$ cat config.mk
export PLATFORM = asap7
export DESIGN_NAME = shift_reg_universal
export DESIGN_NICKNAME = d
export VERILOG_FILES = /design/src/rtl/shift_reg_universal.sv
export SDC_FILE = /design/constraint.sdc
export NUM_CORES = 1
export LEC_CHECK = 0
export BUFFER_PORTS_ARGS = -buffer_cell BUFx4_ASAP7_75t_R
export CAP_MARGIN = 0
export CORE_MARGIN = 1.2
export CORE_UTILIZATION = 30
export CORNER = TC
export DETAILED_ROUTE_END_ITERATION = 10
export HOLD_SLACK_MARGIN = 6.0
export PLACE_DENSITY_LB_ADDON = 0.2
export SLEW_MARGIN = 20
export SYNTH_ARGS = -nofsm -noshare
export SYNTH_HDL_FRONTEND = slang
export SYNTH_SLANG_ARGS = --single-unit
$ cat constraint.sdc
# times in ps, capacitances in fF
create_clock -name clk -period 240 [get_ports clk]
set_clock_uncertainty 10 [all_clocks]
set_input_delay 24 -clock clk [delete_from_list [all_inputs] [get_ports clk]]
set_output_delay 24 -clock clk [all_outputs]
set_load 1 [all_outputs]
$ cat src/rtl/shift_reg_universal.sv
// shift_reg_universal: WIDTH-generic shift/rotate register with parallel load,
// serial in/out and a counted multi-shift (start/busy/done) operation.
module shift_reg_universal #(
  parameter int WIDTH = 6,
  parameter int AMT_W = 4,
  parameter logic [WIDTH-1:0] RESET_VAL = '0
) (
  input  logic             clk,
  input  logic             rst,
  input  logic             en,
  input  logic             ld,
  input  logic [WIDTH-1:0] load,
  input  logic [1:0]       mode,
  input  logic             sin,
  input  logic             start,
  input  logic [AMT_W-1:0] amount,
  output logic [WIDTH-1:0] shr,
  output logic             sout,
  output logic             busy,
  output logic             done
);
  typedef enum logic {IDLE, RUN} state_t;
  state_t state_q, state_d;
  logic [WIDTH-1:0] shr_q, shr_d, step;
  logic [AMT_W-1:0] cnt_q, cnt_d;
  logic [1:0] mode_q, mode_d, act_mode;
  logic done_q, done_d;
  // A counted run uses the mode latched at start; IDLE shifts follow the live input.
  assign act_mode = state_q == RUN ? mode_q : mode;
  always_comb begin
    step = act_mode == 2'b00 ? {shr_q[WIDTH-2:0], sin} :
           act_mode == 2'b01 ? {sin, shr_q[WIDTH-1:1]} :
           act_mode == 2'b10 ? {shr_q[WIDTH-2:0], shr_q[WIDTH-1]} :
                               {shr_q[0], shr_q[WIDTH-1:1]};
  end
  always_comb begin
    state_d = state_q;
    shr_d = shr_q;
    cnt_d = cnt_q;
    mode_d = mode_q;
    done_d = 1'b0;
    if (state_q == IDLE) begin
      if (ld) shr_d = load;
      else if (start) begin
        mode_d = mode;
        if (amount == '0) done_d = 1'b1;
        else begin
          cnt_d = amount;
          state_d = RUN;
        end
      end else if (en) shr_d = step;
    end else if (en) begin
      shr_d = step;
      cnt_d = cnt_q - 1'b1;
      if (cnt_q == AMT_W'(1)) begin
        done_d = 1'b1;
        state_d = IDLE;
      end
    end
  end
  always_ff @(posedge clk or posedge rst) begin
    if (rst) begin
      state_q <= IDLE;
      shr_q <= RESET_VAL;
      cnt_q <= '0;
      mode_q <= 2'b00;
      done_q <= 1'b0;
    end else begin
      state_q <= state_d;
      shr_q <= shr_d;
      cnt_q <= cnt_d;
      mode_q <= mode_d;
      done_q <= done_d;
    end
  end
  assign shr = shr_q;
  assign busy = state_q == RUN;
  assign done = done_q;
  assign sout = act_mode[0] ? shr_q[0] : shr_q[WIDTH-1];
endmodule

# After elaboration in Yosys (flattened, before gate mapping)
# Cells that the tools add are included.
[word_totals]
input_bits = 18
wordCells = 46
reg_bits = 14
out_inout_bits = 9
[op_classes]
add_sub_neg = 1
mux = 26
n_reduce_logical = 5
n_bitwise = 2
n_eq_ne = 7
[ops]
columns = ["cell", "count"]
rows = [
  ["6-bit 2-to-1 mux", 7],
  ["4-bit 2-to-1 mux", 5],
  ["1-bit 2-to-1 mux", 13],
  ["4-bit by 1-bit equality test with 1-bit output, second input constant", 1],
  ["4-bit logical NOT", 1],
  ["2-bit inequality test, second input constant", 2],
  ["4-bit AND reduction", 1],
  ["4-bit by 1-bit subtractor with 4-bit output, second input constant", 1],
  ["3-bit by 2-bit inequality test with 1-bit output, second input constant", 1],
  ["3-bit AND reduction", 1],
  ["2-bit by 1-bit equality test with 1-bit output, second input constant", 1],
  ["2-bit equality test, second input constant", 1],
  ["2-bit logical NOT", 1],
  ["2-bit 2-to-1 mux", 1],
  ["2-bit by 1-bit inequality test with 1-bit output, second input constant", 1],
  ["1-bit NOT", 2],
  ["2-bit nonzero test", 1],
]

# Logic depth before layout (Yosys ltp)
[logic_depth]
depth_word = 9
mapped_depth = 5
depth_no_buf = 5

# Worst setup path before layout
# OpenSTA, ideal clock, no wires.
[synth_path]
path_type = "register -> register"
startpoint = "register state_q, in the netlist busy"
endpoint = "register cnt_q[3]"
slack_ps = 12.3
arrival_ps = 190.8
n_path_buf = 1
period_less_slack_ps = 227.7
t_required_ps = 203.0
setup_ps = 27.0
path_stages_with_launch = 6
path_cell_list = "DFFASRHQNx1 INVx3 BUFx2 AO21x2 OAI21x1 AOI22x1"
[synth_between]
elab_chain_cells = 2
word_cells_on_any_way = 6
classes_between = "eq/ne: 3; mux: 1; reduce/logical: 2"
[synth_lines]
columns = ["element", "line", "source"]
rows = [
  ["start, declared", "23", "state_t state_q, state_d;"],
  ["start signal, assigned", "69", "state_q <= state_d;"],
  ["2-bit inequality test (no source line) (tied with other cells)", "n/a", ""],
  ["4-bit AND reduction (no source line)", "n/a", ""],
  ["end signal, assigned", "71", "cnt_q <= cnt_d;"],
  ["end, declared", "25", "logic [AMT_W-1:0] cnt_q, cnt_d;"],
]
# Parallel ways exist; a longest one is shown, timed or not.
# A chain may end at the register's enable or synchronous reset.

# Worst setup path in the final report
[layout_path]
startpoint = "register state_q, in the netlist busy"
endpoint = "output sout"
[layout_between]
elab_chain_cells = 2
[layout_lines]
columns = ["element", "line", "source"]
rows = [
  ["2-bit 2-to-1 mux", "29", "assign act_mode = state_q == RUN ? mode_q : mode;"],
  ["1-bit 2-to-1 mux", "79", "assign sout = act_mode[0] ? shr_q[0] : shr_q[WIDTH-1];"],
  ["end, declared", "18", "output logic sout,"],
]
# No other way between the ends.

==> flow_metrics.tcl <==
set metrics [dict create \
    status "complete, but fails checks" \
    violations "negative setup slack" \
    slowest_stage "DFFASRHQNx1" \
    dp_slack_ps 4.726 \
    synth_area_leaders "DFFASRHQNx1 39%, OA21x2 8.3%, AO21x1 7.7%, AO222x2 5.2%, OAI21x1 4.3%" \
    hold_viol_final 0 \
    yosysWarnings 1 \
    num-nets-final 181 \
    rsz0062_at_grt "true" \
    grt_max_degree 15 \
    cp_top_family "flip-flops" \
    worstReg2RegEnd "shr[4]" \
    clockBufferDepth 2 \
    drive_above_1_share_pct 48.15 \
    mostFrequentLayoutCells "25 x BUFx4, 14 x DFFASRHQNx1, 14 x TIEHIx1, 14 x BUFx2, 12 x INVx1" \
    synth_flop_cell "DFFASRHQNx1" \
    cellLeakagePower_nw 15.69 \
    ir_worst_vdd_mv 3.336 \
    drt-initial-drc-count 21 \
    rows 24 \
    synthArstFlopShare_pct 100.0 \
    holdPathStages 3 \
    finalCritPeriodShare_pct 105.8 \
    vias 1195 \
    drt_pre_antenna_iters 2 \
    grt_usage_pct 4.644 \
    viasPerCell 5.690 \
    placed_cells 188 \
    initial_core_util_pct 31.50 \
    ff2ff_path_depth 6 \
    seq_area_frac_synth_pct 39.14 \
    arrival_ps 220 \
    critPathLaunchType "flop" \
    synthesis.area_um2 13.56 \
    n_antenna_cell 0 \
    slowest_delay_ps 70 \
    crit_path_end_kind "output pin" \
    worstPathRequired_ps 206 \
    wl_m3_um 144 \
    slew_headroom_pct 62.88 \
    max_freq_mhz 3937 \
    mostFrequentLayoutCell "BUFx4" \
    slew_viol_final 0 \
    holdPathEnd "cnt_q[0]" \
    dr_wl_m4_um 17 \
    io_buffer_count 26 \
    powerDensity_nw_per_um2 23110 \
    min_from "amount[0]" \
    io-pin-count 27 \
    crit_fanout 4 \
    crit_path_cell_trace "INVx3, AND2x4, OR3x1, OA21x2, BUFx6f" \
    worst_pin_slew_ps 118.8 \
    dieArea_um2 83.21 \
    numCtsBuffers 3 \
    worstHoldPathType "input port to flop" \
    clk_pin_slew_ps 25 \
    period_minus_slack_ps 254.0 \
    syn-instance-count 99 \
    regToRegSetupSlack_ps 4 \
    yosysTopAreaCellShare_pct 39.14 \
    globalRouteOverflowTotal 0 \
    drt-wirelength-per-cell_um 1.467 \
    r2r_start "busy" \
    tns_ps -20.52 \
    area.growth.synth_to_final_pct 50.22 \
    cts_max_level 1 \
    synth_cell_types 26 \
    route.detailed.drc 0 \
    crit_buf_inv 2 \
    core_region_area_um2 43.04 \
    die_w_um 9.122 \
    utilization_pct 47.32 \
    dp_hpwl_um 244.6 \
    cts-root-buf "BUFx2" \
    die_h_um 9.122 \
    final_cell_count_no_fill 210 \
    clk_latency_ps 42 \
    finalSetupViolCount 2 \
    grt_pass1_wl_um 507 \
    ys_seq_elements 14 \
    postRouteAntennaNets 0 \
    wirelength_um 308 \
    cts_sinks 14 \
    cts_tree "built" \
    synth_top_area_cell "DFFASRHQNx1" \
    m2_length_um 120 \
    synth_area_per_cell_um2 0.1370 \
    crit_type "flop to output pin" \
    grt_pass1_vias 1184 \
    hold_slack_ps 16.21 \
    cap_violations 0 \
    place.gp.congestion 0.4896 \
    setup_ws_ps -14.00 \
]
==> layout make-up <==
type,count,area (µm²)
Clock buffer,4,0.3937
Multi-Input combinational cell,69,7.538
Tap cell,48,1.400
Inverter,13,0.5978
Sequential cell,14,5.307
Tie cell,14,0.6124
Fill cell,235,22.67
Timing Repair Buffer,48,4.520
==> cell usage after synthesis (3+ instances only) <==
master / n
OR3x1: 3
AO22x1: 4
NAND2x1: 6
OAI21x1: 5
INVx1: 12
OA21x2: 11
AO222x2: 4
AO21x1: 12
AND3x1: 4
AOI22x1: 3
DFFASRHQNx1: 14
==> worst register-to-register path: cells and delay by family (launching register included) <==
kind	cells	stage delay, ps
AND/OR/NAND/NOR	1	26
flip-flops	1	70
buffers and inverters	2	39
AO/OA/AOI/OAI	3	87
==> sequential cells by signal, indices dropped and copies added (netlist names) <==
signal,cells
busy,1
cnt_q,4
done,1
mode_q,2
shr,6
==> metrics by stage <==
| stage | power [mW] | instance area (µm²) |
|---|---|---|
| 2_1_floorplan | 0.3265 | 14.13 |
| 3_3_place_gp | 0.3946 | 18.39 |
| 3_5_place_dp | 0.3959 | 18.39 |
| 4_1_cts | 0.4671 | 20.19 |
| 5_1_grt | 0.4910 | 20.37 |
| 6_report | 0.4707 | 20.37 |
==> cell families after synthesis <==
family / after synthesis / synth area share (%)
compound gates: 44 / 37.20
buf+inv: 15 / 5.484
flops: 14 / 39.14
other cells: 1 / 0.3226
simple gates: 25 / 17.85
==> where the power goes <==
part	internal, mW	switching [mW]
Sequential	0.110	0.0245
Clock	0.0267	0.0214
Combinational	0.162	0.126
==> layer usage <==
metal,share of wire (%),track usage [%],vias up
M6,0,0,0
M1,-,-,471
M4,5.5,1.618,25
M2,39,9.350,650
M7,0,0,-
M3,47,8.874,49
M5,8.1,2.918,0
==> how the worst max path moves through the flow <==
stage | depth (start not counted) | slack [ps] | end | start
after detailed placement | 5 | 5 | shr[1] | busy
after global routing | 5 | -23 | sout | busy
after global placement | 5 | 9 | shr[3] | busy
after CTS | 5 | -15 | sout | busy
after floorplan | 5 | 12 | cnt_q[3] | busy
final | 5 | -14 | sout | busy
==> what timing repair did <==
item,in CTS,in global routing
pin swaps,2,0
setup buffers,5,2
setup endpoints to repair,2,6
hold buffers,11,0
gates resized for setup,6,0
endpoints found under the hold margin,23,0
No activity file was read; power rests on OpenSTA's default activity.
